--- src/rtl/fifo_drain_arbiter.sv ---
// Round-robin drain of several one-cycle-latency FIFOs into a single valid/ready stream.
// Each beat takes a READ/WAIT/PRESENT pass; a grant lasts at most BURST_LEN beats.
module fifo_drain_arbiter #(
    parameter int number_ports    = 4,
    parameter int FIFO_DATA_WIDTH = 18,
    parameter int BURST_LEN       = 4
) (
    input  logic                                    clk_out,
    input  logic                                    reset,
    input  logic [number_ports-1:0]                 fifo_empty,
    input  logic [FIFO_DATA_WIDTH*number_ports-1:0] fifo_data,
    output logic [number_ports-1:0]                 fifo_read_en,
    output logic [FIFO_DATA_WIDTH-1:0]              m_data,
    output logic [7:0]                              m_port,
    output logic                                    m_valid,
    input  logic                                    m_ready,
    output logic                                    m_last,
    output logic                                    busy
);

    typedef enum logic [1:0] {IDLE, READ, WAIT, PRESENT} state_t;

    state_t                     state_q, state_d;
    logic [7:0]                 grant_q, grant_d;
    logic [7:0]                 lastGrant_q, lastGrant_d;
    logic [7:0]                 beatCnt_q, beatCnt_d;
    logic [number_ports-1:0]    readEn_q, readEn_d;
    logic [FIFO_DATA_WIDTH-1:0] mData_q, mData_d;
    logic [7:0]                 mPort_q, mPort_d;
    logic                       mValid_q, mValid_d;
    logic                       mLast_q, mLast_d;

    logic                       found;
    logic [7:0]                 foundIdx;
    logic [8:0]                 searchOff;
    logic [8:0]                 bestOff;
    logic                       grantEmpty;
    logic [FIFO_DATA_WIDTH-1:0] grantData;
    logic                       readReq;
    logic [7:0]                 readIdx;

    // Rotating priority: each port's distance from lastGrant+1 (mod N); nearest non-empty port wins.
    always_comb begin
        found     = 1'b0;
        foundIdx  = '0;
        bestOff   = '1;
        searchOff = '0;
        for (int p = 0; p < number_ports; p++) begin
            searchOff = 9'(p + number_ports - 1) - {1'b0, lastGrant_q};
            if (searchOff >= 9'(number_ports)) begin
                searchOff = searchOff - 9'(number_ports);
            end
            if (!fifo_empty[p] && (searchOff < bestOff)) begin
                bestOff  = searchOff;
                foundIdx = 8'(p);
                found    = 1'b1;
            end
        end
    end

    always_comb begin
        grantEmpty = 1'b1;
        grantData  = '0;
        for (int p = 0; p < number_ports; p++) begin
            if (grant_q == 8'(p)) begin
                grantEmpty = fifo_empty[p];
                grantData  = fifo_data[FIFO_DATA_WIDTH*p +: FIFO_DATA_WIDTH];
            end
        end
    end

    always_comb begin
        state_d     = state_q;
        grant_d     = grant_q;
        lastGrant_d = lastGrant_q;
        beatCnt_d   = beatCnt_q;
        mData_d     = mData_q;
        mPort_d     = mPort_q;
        mValid_d    = mValid_q;
        mLast_d     = mLast_q;
        readReq     = 1'b0;
        readIdx     = grant_q;
        case (state_q)
            IDLE: begin
                if (found) begin
                    grant_d   = foundIdx;
                    beatCnt_d = '0;
                    readReq   = 1'b1;
                    readIdx   = foundIdx;
                    state_d   = READ;
                end
            end
            READ: begin
                state_d = WAIT;
            end
            WAIT: begin
                mData_d  = grantData;
                mPort_d  = grant_q;
                mLast_d  = (beatCnt_q == 8'(BURST_LEN - 1));
                mValid_d = 1'b1;
                state_d  = PRESENT;
            end
            PRESENT: begin
                if (mValid_q && m_ready) begin
                    mValid_d  = 1'b0;
                    mLast_d   = 1'b0;
                    beatCnt_d = beatCnt_q + 8'd1;
                    // Burst ends on full length or when the granted FIFO has run dry.
                    if ((beatCnt_q + 8'd1 == 8'(BURST_LEN)) || grantEmpty) begin
                        lastGrant_d = grant_q;
                        state_d     = IDLE;
                    end else begin
                        readReq = 1'b1;
                        state_d = READ;
                    end
                end
            end
            default: begin
                state_d = IDLE;
            end
        endcase
    end

    always_comb begin
        readEn_d = '0;
        for (int p = 0; p < number_ports; p++) begin
            readEn_d[p] = readReq && (readIdx == 8'(p));
        end
    end

    always_ff @(posedge clk_out) begin
        if (reset) begin
            state_q     <= IDLE;
            grant_q     <= '0;
            lastGrant_q <= 8'(number_ports - 1);
            beatCnt_q   <= '0;
            readEn_q    <= '0;
            mData_q     <= '0;
            mPort_q     <= '0;
            mValid_q    <= 1'b0;
            mLast_q     <= 1'b0;
        end else begin
            state_q     <= state_d;
            grant_q     <= grant_d;
            lastGrant_q <= lastGrant_d;
            beatCnt_q   <= beatCnt_d;
            readEn_q    <= readEn_d;
            mData_q     <= mData_d;
            mPort_q     <= mPort_d;
            mValid_q    <= mValid_d;
            mLast_q     <= mLast_d;
        end
    end

    assign fifo_read_en = readEn_q;
    assign m_data       = mData_q;
    assign m_port       = mPort_q;
    assign m_valid      = mValid_q;
    assign m_last       = mLast_q;
    assign busy         = (state_q != IDLE);

endmodule

--- config.mk ---
export PLATFORM = asap7
export DESIGN_NAME = fifo_drain_arbiter
export DESIGN_NICKNAME = d
export VERILOG_FILES = /design/src/rtl/fifo_drain_arbiter.sv
export SDC_FILE = /design/constraint.sdc
export NUM_CORES = 1
export LEC_CHECK = 0
export BUFFER_PORTS_ARGS = -buffer_cell BUFx2_ASAP7_75t_R
export CAP_MARGIN = 20
export CORE_ASPECT_RATIO = 1.2
export CORE_MARGIN = 1
export CORE_UTILIZATION = 50
export CORNER = TC
export CTS_CLUSTER_DIAMETER = 25
export DETAILED_ROUTE_END_ITERATION = 8
export GPL_TIMING_DRIVEN = 0
export PLACE_DENSITY_LB_ADDON = 0.1
export SLEW_MARGIN = 15
export SYNTH_ARGS = -nofsm -noshare
export SYNTH_HDL_FRONTEND = slang
export SYNTH_SLANG_ARGS = --single-unit
export TNS_END_PERCENT = 50
--- constraint.sdc ---
# times in ps, capacitances in fF
create_clock -name clk_out -period 530 [get_ports clk_out]
set_input_delay 106 -clock clk_out [delete_from_list [all_inputs] [get_ports clk_out]]
set_output_delay 106 -clock clk_out [all_outputs]
set_load 0.5 [all_outputs]
After elaboration in Yosys (flattened, before gate mapping)
Index checks and enable logic that the tools add are counted.
W data, S select, Z words.
{"block": "totals", "elab_cells": 101, "ramBits": 0, "in_bits": 79, "output_inout_bits": 33, "romBits": 0, "memories": 0, "latchBits": 0, "register_bits": 58}
{"block": "op_classes", "bitwise_logic": 0, "n_reduce_logical": 24, "add_sub_neg": 9, "n_div": 0, "order_cmp": 8, "eq_ne": 13, "multipliers": 0, "muxes": 38, "shifts": 0}
{"op": "$mux W18", "count": 4}
{"op": "$mux W9", "count": 7}
{"op": "$mux W8", "count": 6}
{"op": "$eq A8 B2 Y1 const B", "count": 5}
{"op": "$ge A9 B3 Y1 const B", "count": 4}
{"op": "$sub A9 B3 Y9 const B", "count": 4}
{"op": "$lt A9 B9 Y1", "count": 3}
{"op": "$sub A3 B8 Y9 const A", "count": 3}
{"op": "$eq A8 B1 Y1 const B", "count": 2}
{"op": "$logic_not A8 Y1", "count": 2}
{"op": "$pmux W8 S2", "count": 1}
{"op": "$mux W1", "count": 14}
{"op": "$logic_and A1 B1 Y1", "count": 9}
{"op": "$lt A9 B9 Y1 const B", "count": 1}
{"op": "$sub A2 B8 Y9 const A", "count": 1}
{"op": "$add A8 B1 Y8 const B", "count": 1}
{"op": "$eq A8 B3 Y1 const B", "count": 1}
{"op": "$pmux W2 S4", "count": 1}
{"op": "$pmux W1 S2", "count": 3}
{"op": "$reduce_and A3 Y1", "count": 2}
{"op": "$reduce_bool A2 Y1", "count": 3}
{"op": "$eq A2 B2 Y1 const B", "count": 2}
{"op": "$logic_not A1 Y1", "count": 4}
{"op": "$mux W2", "count": 2}
{"op": "5 further kinds", "count": 7}

Logic depth before layout (Yosys ltp)
Gate-level depths: netlist of the first run.
{"block": "logic_depth", "depth_word": 19, "depth_mapped": 16, "ltp_nobuf": 14}

Worst setup path before layout of the first run
OpenSTA, ideal clock, no wires.
{"block": "synth_path", "path_type": "flip-flop to flip-flop", "start": "register lastGrant_q[4]", "end": "register readEn_q[0], in the netlist fifo_read_en[0]", "synth_period_minus_slack_ps": 544.4, "slack_ps": -14.4, "path_stages_with_launch": 17, "required_time_ps": 509.1, "path_buffers": 2, "arrival_time_ps": 523.4, "setup_ps": 20.9, "cell_sequence": "DFFHQNx1 > BUFx3 > AND3x1 > AND3x1 > AOI21x1 > XNOR2x1 > OR4x1 > AO21x1 > AND4x1 > BUFx6f > AND2x2 > AO221x1 > AO221x1 > OR4x1 > AND2x2 > AOI221x1 > AND5x1"}
{"block": "synth_via", "elab_chain_len": 19, "word_cells_on_any_way": 40, "classes_between": "add/sub (8); order compare (8); mux (18); reduce/logical (6)"}
{"item": "start, declared", "line_no": "25", "text": "logic [7:0] lastGrant_q, lastGrant_d;"}
{"item": "start signal, assigned", "line_no": "135", "text": "lastGrant_q <= 8'(number_ports - 1);"}
{"item": "start signal, assigned", "line_no": "145", "text": "lastGrant_q <= lastGrant_d;"}
{"item": "$sub A2 B8 Y9", "line_no": "49", "text": "searchOff = 9'(p + number_ports - 1) - {1'b0, lastGrant_q};"}
{"item": "$sub A9 B3 Y9 or $ge A9 B3 Y1 (tied branches)", "line_no": "51, 50"}
{"item": "$mux W9", "line_no": "50", "text": "if (searchOff >= 9'(number_ports)) begin"}
{"item": "$lt A9 B9 Y1", "line_no": "53", "text": "if (!fifo_empty[p] && (searchOff < bestOff)) begin"}
{"item": "$logic_and A1 B1 Y1", "line_no": "53"}
{"item": "$mux W9", "line_no": "53"}
{"item": "$lt A9 B9 Y1", "line_no": "53"}
{"item": "$logic_and A1 B1 Y1", "line_no": "53"}
{"item": "(+2 left out)"}
{"item": "$logic_and A1 B1 Y1", "line_no": "53"}
{"item": "$mux W9", "line_no": "53"}
{"item": "$lt A9 B9 Y1", "line_no": "53"}
{"item": "$logic_and A1 B1 Y1", "line_no": "53"}
{"item": "$mux W8 or $mux W1 (tied branches)", "line_no": "53"}
{"item": "$mux W8 (2 in a row)"}
{"item": "$logic_not A8 Y1", "line_no": "127", "text": "readEn_d[p] = readReq && (readIdx == 8'(p));"}
{"item": "$logic_and A1 B1 Y1 (*)", "line_no": "127"}
{"item": "end signal, assigned", "line_no": "147", "text": "readEn_q <= readEn_d;"}
{"item": "end, declared", "line_no": "27", "text": "logic [number_ports-1:0] readEn_q, readEn_d;"}
Every way passes the cells marked *; elsewhere a longest branch is shown, timed or not.
A chain may end at the register's enable or synchronous reset.

Worst setup path after layout of the first run
{"block": "layout_path", "start": "register lastGrant_q[4]", "end": "register readEn_q[1], in the netlist fifo_read_en[1]"}
{"block": "layout_via", "elab_chain_len": 19, "word_cells_on_any_way": 40, "classes_between": "add/sub (8); order compare (8); eq/ne (1); mux (18); reduce/logical (5)"}
{"item": "$sub A2 B8 Y9", "line_no": "49"}
{"item": "$sub A9 B3 Y9 or $ge A9 B3 Y1 (tied branches)", "line_no": "51, 50"}
{"item": "$mux W9", "line_no": "50"}
{"item": "$lt A9 B9 Y1", "line_no": "53"}
{"item": "$logic_and A1 B1 Y1", "line_no": "53"}
{"item": "$mux W9", "line_no": "53"}
{"item": "$lt A9 B9 Y1", "line_no": "53"}
{"item": "$logic_and A1 B1 Y1", "line_no": "53"}
{"item": "(+2 left out)"}
{"item": "$logic_and A1 B1 Y1", "line_no": "53"}
{"item": "$mux W9", "line_no": "53"}
{"item": "$lt A9 B9 Y1", "line_no": "53"}
{"item": "$logic_and A1 B1 Y1", "line_no": "53"}
{"item": "$mux W8 or $mux W1 (tied branches)", "line_no": "53"}
{"item": "$mux W8 (2 in a row)"}
{"item": "$eq A8 B1 Y1", "line_no": "127"}
{"item": "$logic_and A1 B1 Y1 (*)", "line_no": "127"}
Marks and branches as above.

==> run_results.csv, run 1 <==
group,metric,value,unit
sta,post-route-period-util,105,%
placed_design,port_buffers,110,
clock_network,ctsHoldBuffers,0,
placed_design,place_congestion,0.561,
synthesis,ys_ff_latch,58,
drt,wl_per_cell,2.04,um
die,fp-row-count,44,
placed_design,dp_slack,-51.7,ps
worst_setup_path,critPathKind,"reg -> reg",
clock_network,cts_made_buffers,9,
worst_setup_path,worst_ep_arrival_time,602,ps
global_route,grt_pass1_wl,2340,um
synthesis,syn-cell-area,60.3,um^2
worst_setup_path,crit_path_start,"lastGrant_q[4]",
cells_and_area,layout_commonest_cell,"BUFx2",
clock_network,cts_buffer_depth,2,
synthesis,ys_types,40,
synthesis,synth_seq_area_share,28.1,%
synthesis,synthArstFlopShare,0,%
worst_setup_path,critical_path.top_delay_family,"simple AND/OR/NAND/NOR gates",
cells_and_area,fin_nets,731,
placed_design,placed_cells,714,
power_and_ir_drop,p_leak,72.6,nW
drt,vias_per_cell,7.33,
drt,drt-pass1-iter-count,4,
synthesis,synth-warning-count,1,
sta,drv_slew,0,
synthesis,synthTopCellsByArea,"DFFHQNx1, AO21x1, OA211x2, AND2x2, AO221x1",
run_status,status,"complete, but fails checks",
sta,slew_headroom,80.6,%
synthesis,syn_inst,516,
synthesis,synth_top_cell_area_share,28.1,%
sta,rsz0062_at_grt,"true",
die,die_w,12.0,um
global_route,grt_max_degree,11,
power_and_ir_drop,seqPwrFrac,40.8,%
global_route,grt_usage,10.7,%
worst_setup_path,cpMaxStageDelayCell,"DFFHQNx1",
clock_network,clock-sinks,58,
worst_setup_path,critPathBufInv,2,
power_and_ir_drop,swShare,28.6,%
power_and_ir_drop,p_per_area,4770,mW/mm^2
drt,num_vias,5452,
sta,finalSetupTns,-228,ps
synthesis,syn_nets,595,
synthesis,dominantRegCellSynth,"DFFHQNx1",
worst_setup_path,cp-end-kind,"flip-flop",
job,drv_cap,0,
drt,ant_nets,0,
die,dieArea,169,um^2
clock_network,clock_latency,62,ps
worst_setup_path,path_max_fanout,9,
cells_and_area,fin_area,74.3,um^2
worst_setup_path,path_common_cell,"AO221x1",
die,initial_utilization,50.8,%
power_and_ir_drop,clkPwrFrac,27.4,%
synthesis,syn_area_per_cell,0.117,um^2
global_route,grt_pass1_vias,5107,
sta,tightestPinTransition,62.2,ps
sta,skew,4.40,ps
worst_setup_path,cp_cell_sequence,"BUFx6f > AND3x1 > AND3x1 > AOI21x1 > XNOR2x1 > OR4x1 > AO21x1 > AND4x1 > BUFx6f > AND2x4 > AO221x1 > AO221x1 > OR4x1 > AOI21x1 > AO221x1 > AND5x1",
cells_and_area,antenna_cells,0,
worst_setup_path,cp.required,578,ps
drt,routed_wl,1520,um
placed_design,dpl-instance-area,71.0,um^2
die,die_h,14.0,um
sta,hold_viol,0,
power_and_ir_drop,p_sw,0.101,mW
power_and_ir_drop,peakVddDrop,2.04,mV
cells_and_area,most-common-layout-cells,"BUFx2, INVx1, AO21x1",
worst_setup_path,start_kind,"flip-flop",
cells_and_area,areaGrowthSynthToFinish,23.2,%
sta,setup_viol_count_final,17,
placed_design,dp_hpwl,1200,um
sta,fin_ws,-24.2,ps
cells_and_area,drive_gt1_share,47.1,%
power_and_ir_drop,p_comb_share,31.8,%
clock_network,h-tree-depth,3,
run_status,violations,"setup timing",
drt,drc,0,
die,ios,112,
clock_network,clkTransAtPathRegs,20,ps
sta,max_freq,1800,MHz
worst_setup_path,regToRegStartpoint,"lastGrant_q[4]",
synthesis,yosysTopAreaCell,"DFFHQNx1",
drt,drt_iter0_markers,144,
cells_and_area,finalNonFillerCells,744,
hold_path,hold_path.class,"reg -> reg",
worst_setup_path,critPathMaxStageDelay,68,ps
clock_network,root_buffer,"BUFx4",
clock_network,cts_tree,"done",
sta,fin_crit,554,ps
power_and_ir_drop,p_int,0.253,mW
global_route,overflow,0,
hold_path,min-delay-start,"m_valid",
die,placeableCoreArea,119,um^2
## worst reg2reg max path, stage delays in order (launching register included)
cell and delay [ps]:
DFFHQNx1 68, BUFx6f 29, AND3x1 37, AND3x1 32, AOI21x1 13, XNOR2x1 23, OR4x1 44, AO21x1 25
AND4x1 18, BUFx6f 22, AND2x4 23, AO221x1 30, AO221x1 32, OR4x1 47, AOI21x1 24, AO221x1 35
AND5x1 41
## synth_stat cells (all sizes together), types with 4 or more instances
| cell type | n |
|---|---|
| AND2 | 39 |
| AND3 | 29 |
| AND4 | 10 |
| AND5 | 4 |
| AO21 | 61 |
| AO22 | 19 |
| AO221 | 21 |
| AOI21 | 8 |
| BUF | 39 |
| DFFHQN | 58 |
| INV | 64 |
| NAND2 | 27 |
| NOR2 | 12 |
| OA21 | 17 |
| OA211 | 40 |
| OAI21 | 6 |
| OR2 | 9 |
| OR3 | 16 |
| OR4 | 8 |
| XNOR2 | 8 |
| XOR2 | 5 |
## power groups by stage
stage               clock [mW]  combinational [mW]  sequential, mW
floorplan                    0              0.0811           0.149
global placement             0               0.108           0.150
detailed placement           0               0.109           0.150
CTS                     0.0978               0.111           0.145
global route             0.102               0.118           0.145
finish                  0.0970               0.113           0.145
## layout make-up
| class | instances | area (um^2) |
|---|---|---|
| Buffer | 39 | 3.30 |
| Clock buffer | 14 | 1.55 |
| Clock inverter | 1 | 0.0729 |
| Fill cell | 721 | 44.4 |
| Inverter | 64 | 2.80 |
| Multi-Input combinational cell | 355 | 37.8 |
| Sequential cell | 58 | 16.9 |
| Tap cell | 88 | 2.57 |
| Timing Repair Buffer | 125 | 9.33 |
## sequential cells by signal, summed over array words and instances (netlist names)
name          cells
beatCnt_q         8
fifo_read_en      4
grant_q           8
lastGrant_q       8
m_data           18
m_last            1
m_port            8
m_valid           1
state_q           2
## final timing paths
check                    end  slack, ps  cells after the start
max          fifo_read_en[1]        -24                     16
min reg2reg          m_valid         67                      2
min                  m_valid         67                      2
max reg2reg  fifo_read_en[1]        -24                     16
## logic make-up after synthesis
family,share of synthesized area [%]
XOR/XNOR,3.48
flip-flops,28.1
AO/OA/AOI/OAI,33.7
AND/OR/NAND/NOR,24.6
adder cells (fa/ha/maj),0.435
buffers and inverters,9.67
## per-layer routing
| metal | share of wire [%] | wire length (um) | track usage [%] |
|---|---|---|---|
| M7 | 0 | 0 | 0 |
| M6 | 0 | 0 | 0 |
| M5 | 6.9 | 105 | 4.58 |
| M4 | 9.0 | 137 | 2.68 |
| M3 | 49 | 744 | 22.5 |
| M2 | 35 | 532 | 22.2 |
## timing repair
| action | in CTS | in global routing |
|---|---|---|
| cloned | 0 | 0 |
| endpoints found under the hold margin | 0 | 0 |
| setup buffers | 11 | 4 |
| endpoints found under the setup margin | 18 | 21 |
| resized for setup | 9 | 1 |
| pin swaps | 10 | 8 |
## stage by stage
stage	total power [mW]	util (%)	hold slack [ps]
global placement	0.258	59.8	66.0
detailed placement	0.259	59.8	67.1
global route	0.365	62.6	64.6
CTS	0.354	62.3	66.1
finish	0.354	62.6	66.9
floorplan	0.231	-	63.7
No activity file was read; power rests on OpenSTA's default activity.
==> inputs of run 2 (changes only) <==
- SETUP_SLACK_MARGIN: unset -> 15.0
==> run 2 against run 1 <==
  * The flow still finishes with violations (setup timing)
  * Wire length down 2.2%
  * Die area unchanged
  * Register-to-register slack worse by 3 ps
  * Final area up 2.4%
  * Fmax down 0.50%
  * Clock skew up 0.41 ps
  * Total power up 12%
  * Global-route usage down 0.098 points
  * Setup slack worse by 2.8 ps
  * Combinational power about the same
  * Critical endpoint is now fifo_read_en[0]
  * Largest power group unchanged
==> run_results.csv, run 2 (same netlist as run 1, synthesis figures left out) <==
group,metric,value,unit
run_status,status,"complete, but fails checks",
run_status,violations,"setup timing",
drt,ant_nets,0,
sta,fin_crit,557,ps
hold_path,hold_path.class,"in -> reg",
power_and_ir_drop,p_per_area,5220,mW/mm^2
placed_design,place_congestion,0.558,
sta,max_freq,1800,MHz
worst_setup_path,critPathMaxStageDelay,55,ps
global_route,grt_max_degree,12,
die,ios,112,
cells_and_area,fin_nets,740,
clock_network,clock_latency,63,ps
die,placeableCoreArea,119,um^2
die,die_w,12.0,um
worst_setup_path,worst_ep_arrival_time,605,ps
worst_setup_path,cp_cell_sequence,"BUFx6f > AND5x2 > OR4x2 > NAND3x1 > AO21x1 > OR3x2 > OA22x2 > AND4x1 > BUFx6f > AO31x2 > AO221x1 > AO221x1 > OR4x1 > AO21x2 > OAI21x1 > AND5x1",
drt,drt_iter0_markers,195,
sta,tightestPinTransition,61.1,ps
global_route,grt_usage,10.6,%
die,dieArea,169,um^2
drt,drc,0,
clock_network,cts_made_buffers,9,
cells_and_area,largest_reg_flops,18,
placed_design,dp_slack,-49.1,ps
drt,wl_m4,128,um
placed_design,placed_cells,714,
power_and_ir_drop,peakVddDrop,3.17,mV
drt,vias_per_cell,7.11,
cells_and_area,finalNonFillerCells,754,
placed_design,dp_hpwl,1190,um
sta,fin_ws,-27.0,ps
sta,slew_headroom,80.9,%
drt,routed_wl,1490,um
worst_setup_path,critical_path.top_delay_family,"simple AND/OR/NAND/NOR gates",
cells_and_area,most-common-layout-cells,"BUFx2, INVx1, AO21x1",
worst_setup_path,cpMaxStageDelayCell,"DFFHQNx1",
drt,wl_per_cell,1.97,um
cells_and_area,utilization,64.1,%
hold_path,hold_depth,2,
cells_and_area,antenna_cells,0,
clock_network,clkTransAtPathRegs,22,ps
cells_and_area,areaGrowthSynthToFinish,26.2,%
power_and_ir_drop,p_leak,76.0,nW
worst_setup_path,cp.required,578,ps
sta,skew,4.81,ps
sta,hold_viol,0,
global_route,overflow,0,
worst_setup_path,worst_r2r_path_depth,16,
die,initial_utilization,50.8,%
clock_network,clock-sinks,58,
drt,route.m3.wl,718,um
drt,num_vias,5361,
cells_and_area,layout_commonest_cell,"BUFx2",
drt,wl_m2,531,um
die,fp-row-count,44,
sta,post-route-period-util,105,%
worst_setup_path,start_kind,"flip-flop",
job,drv_cap,0,
die,die_h,14.0,um
sta,rsz0062_at_grt,"true",
placed_design,port_buffers,110,
drt,drt-pass1-iter-count,4,
worst_setup_path,critPathBufInv,2,
clock_network,cts_tree,"done",
worst_setup_path,cp-end-kind,"flip-flop",
sta,drv_slew,0,
cells_and_area,drive_gt1_share,47.9,%
clock_network,root_buffer,"BUFx4",
global_route,grt_pass1_vias,5166,
sta,setup_viol_count_final,14,
clock_network,h-tree-depth,3,
worst_setup_path,cp_num_cells,16,
worst_setup_path,path_max_fanout,8,
global_route,grt_pass1_wl,2340,um
clock_network,cts_buffer_depth,2,
worst_setup_path,critPathKind,"reg -> reg",
==> run 2: through the flow <==
stage                     hold slack, ps  area, um^2  TNS (ps)  power [mW]
after floorplan                     63.7        60.5     -3.71       0.231
after global placement              66.1        71.1      -528       0.258
after detailed placement            66.5        71.1      -521       0.259
after CTS                           64.8        75.5      -110       0.396
after global routing                64.7        76.1      -371       0.409
final                               65.7        76.1      -166       0.397
==> run 2: worst paths after layout <==
kind	from	end	slack, ps
worst max-delay path	lastGrant_q[5]	fifo_read_en[0]	-27
worst min-delay path	reset	state_q[0]	66
worst max register to register	lastGrant_q[5]	fifo_read_en[0]	-27
worst min register to register	m_valid	m_valid	67
==> run 2: final cells by class <==
class / count / area (um^2)
clock buffer: 13 / 2.20
multi-input combinational: 355 / 37.7
buffer: 39 / 3.37
timing repair buffer: 134 / 10.2
clock inverter: 3 / 0.248
inverter: 64 / 2.81
sequential: 58 / 16.9
tap: 88 / 2.57
fill: 724 / 42.6
==> run 2: power by group <==
group          leakage [nW]  switching, mW  internal (mW)  total [mW]
Combinational          59.8         0.0528         0.0615       0.114
Sequential             12.8        0.00261          0.142       0.144
Clock                  3.40         0.0522         0.0862       0.138
Total                  76.0          0.108          0.289       0.397
==> run 2: what timing repair did <==
item | 4_1_cts | 5_1_grt
gates resized for setup | 8 | 3
endpoints found under the setup margin | 21 | 21
hold buffers | 0 | 0
setup buffers | 19 | 5
pin swaps | 11 | 11
==> run 2: routing by layer <==
metal	vias to the layer above	GRT usage (%)	part of all wire, %
M1	2135	-	-
M2	2797	22.7	36
M3	331	21.9	48
M4	98	2.40	8.6
M5	0	4.43	7.3
M6	0	0	0
M7	-	0	0
==> inputs of run 3 (changes only) <==
- BUFFER_PORTS_ARGS: -buffer_cell BUFx2_ASAP7_75t_R -> unset
- DONT_BUFFER_PORTS: unset -> 1
==> run 3 against run 2 <==
  * The flow still finishes with violations (setup timing)
  * Final area fell by 12%
  * First-iteration DRC count fell by 32%
  * Sequential cell count did not move
  * Largest cell class unchanged
==> run_results.csv, run 3 (same netlist as run 1, synthesis figures left out) <==
group,metric,value,unit
run_status,status,"complete, but fails checks",
run_status,violations,"setup timing",
global_route,grt_usage,10.2,%
drt,num_vias,4984,
global_route,grt_max_degree,11,
cells_and_area,layout_commonest_cell,"INVx1",
drt,drc,0,
die,fp-row-count,44,
sta,fin_ws,-31.0,ps
die,dieArea,169,um^2
sta,slew_headroom,80.9,%
drt,vias_per_cell,7.80,
sta,post-route-period-util,106,%
global_route,overflow,0,
cells_and_area,utilization,56.4,%
placed_design,place_congestion,0.590,
cells_and_area,areaGrowthSynthToFinish,11.0,%
global_route,grt_pass1_wl,2220,um
sta,tightestPinTransition,61.2,ps
sta,rsz0062_at_grt,"true",
clock_network,root_buffer,"BUFx4",
drt,ant_nets,0,
job,drv_cap,0,
die,placeableCoreArea,119,um^2
worst_setup_path,cp-end-kind,"flip-flop",
worst_setup_path,critPathKind,"reg -> reg",
die,ios,112,
placed_design,port_buffers,0,
placed_design,dp_hpwl,1140,um
clock_network,ctsHoldBuffers,0,
sta,setup_viol_count_final,18,
sta,drv_slew,0,
cells_and_area,fin_nets,627,
clock_network,clock-sinks,58,
global_route,grt_pass1_vias,4579,
clock_network,cts_buffer_depth,2,
worst_setup_path,worst_ep_arrival_time,608,ps
power_and_ir_drop,peakVddDrop,2.05,mV
sta,fin_crit,561,ps
clock_network,clkTransAtPathRegs,20,ps
worst_setup_path,path_max_fanout,8,
sta,hold_viol,0,
drt,routed_wl,1450,um
placed_design,placed_cells,604,
drt,drt-pass1-iter-count,4,
cells_and_area,drive_gt1_share,37.0,%
die,die_h,14.0,um
cells_and_area,most-common-layout-cells,"INVx1, AO21x1, DFFHQNx1",
drt,wl_per_cell,2.27,um
drt,drt_iter0_markers,132,
die,initial_utilization,50.8,%
clock_network,cts_tree,"done",
power_and_ir_drop,p_leak,64.8,nW
worst_setup_path,start_kind,"flip-flop",
hold_path,hold_path.class,"in -> reg",
cells_and_area,antenna_cells,0,
worst_setup_path,cp.required,577,ps
clock_network,clock_latency,62,ps
cells_and_area,finalNonFillerCells,639,
die,die_w,12.0,um
clock_network,cts_made_buffers,9,
power_and_ir_drop,p_per_area,5130,mW/mm^2
sta,skew,4.53,ps
clock_network,h-tree-depth,3,
sta,max_freq,1780,MHz
cells_and_area,largest_reg_flops,18,
==> run 3: cell count changes in the layout (fill, tap and decap cells not counted), sizes merged <==
cell and delta:
BUF -113, INV -2
==> run 3: layout make-up <==
cell class                 count  area [um^2]
clock inverter                 1       0.0729
buffer                        39         3.35
fill                         666         51.8
sequential                    58         16.9
inverter                      64         2.80
timing repair buffer          21         1.90
tap                           88         2.57
clock buffer                  13         1.56
multi-input combinational    355         37.7
==> run 3: power by group <==
part,switching [mW],internal (mW),leakage [nW]
sequential,0.00267,0.142,12.8
combinational,0.0491,0.0494,50.0
clock,0.0465,0.0537,2.04
total,0.0983,0.245,64.8
==> run 3: critical path, cell delays in order, from the launching register on <==
cell and delay, ps:
DFFHQNx1 55, BUFx6f 22, AND5x2 51, OR4x2 29, NAND3x1 11, AO21x1 23, OR3x2 46, OA22x2 32
AND4x1 18, BUFx6f 22, AO31x2 22, AO221x1 29, AO221x1 31, OR4x1 48, AO21x2 40, OAI21x1 17
AND5x1 45
==> run 3: metrics by stage <==
step	setup slack [ps]	hold WS (ps)	TNS [ps]	instance area (um^2)	power, mW
2_1_floorplan	-2.13	63.7	-3.71	60.5	0.231
3_3_place_gp	-44.2	65.9	-435	63.1	0.241
3_5_place_dp	-44.7	67.3	-451	63.1	0.242
4_1_cts	-28.6	54.9	-158	66.5	0.342
5_1_grt	-41.9	53.2	-587	66.9	0.353
6_report	-31.0	55.9	-369	66.9	0.343
==> run 3: routing by layer <==
| metal | global-route usage [%] | wire length [um] | share of wire (%) | up-vias |
|---|---|---|---|---|
| M3 | 19.7 | 651 | 45 | 347 |
| M7 | 0 | 0 | 0 | - |
| M6 | 0 | 0 | 0 | 0 |
| M1 | - | - | - | 1907 |
| M5 | 4.85 | 122 | 8.4 | 2 |
| M2 | 22.6 | 555 | 38 | 2622 |
| M4 | 2.66 | 122 | 8.4 | 106 |
==> run 3: path summary, 6_finish.rpt <==
kind,from,to,slack (ps),cells past startpoint
max,lastGrant_q[5],fifo_read_en[1],-31,16
min,m_ready,m_valid,56,2
max reg2reg,lastGrant_q[5],fifo_read_en[1],-31,16
min reg2reg,m_valid,m_valid,67,2
==> run 3: repair_timing <==
item                                    4_1_cts  5_1_grt
endpoints found under the setup margin       21       21
gates cloned                                  0        1
pin swaps                                    22       13
resized for setup                             8        3
setup buffers                                18        2
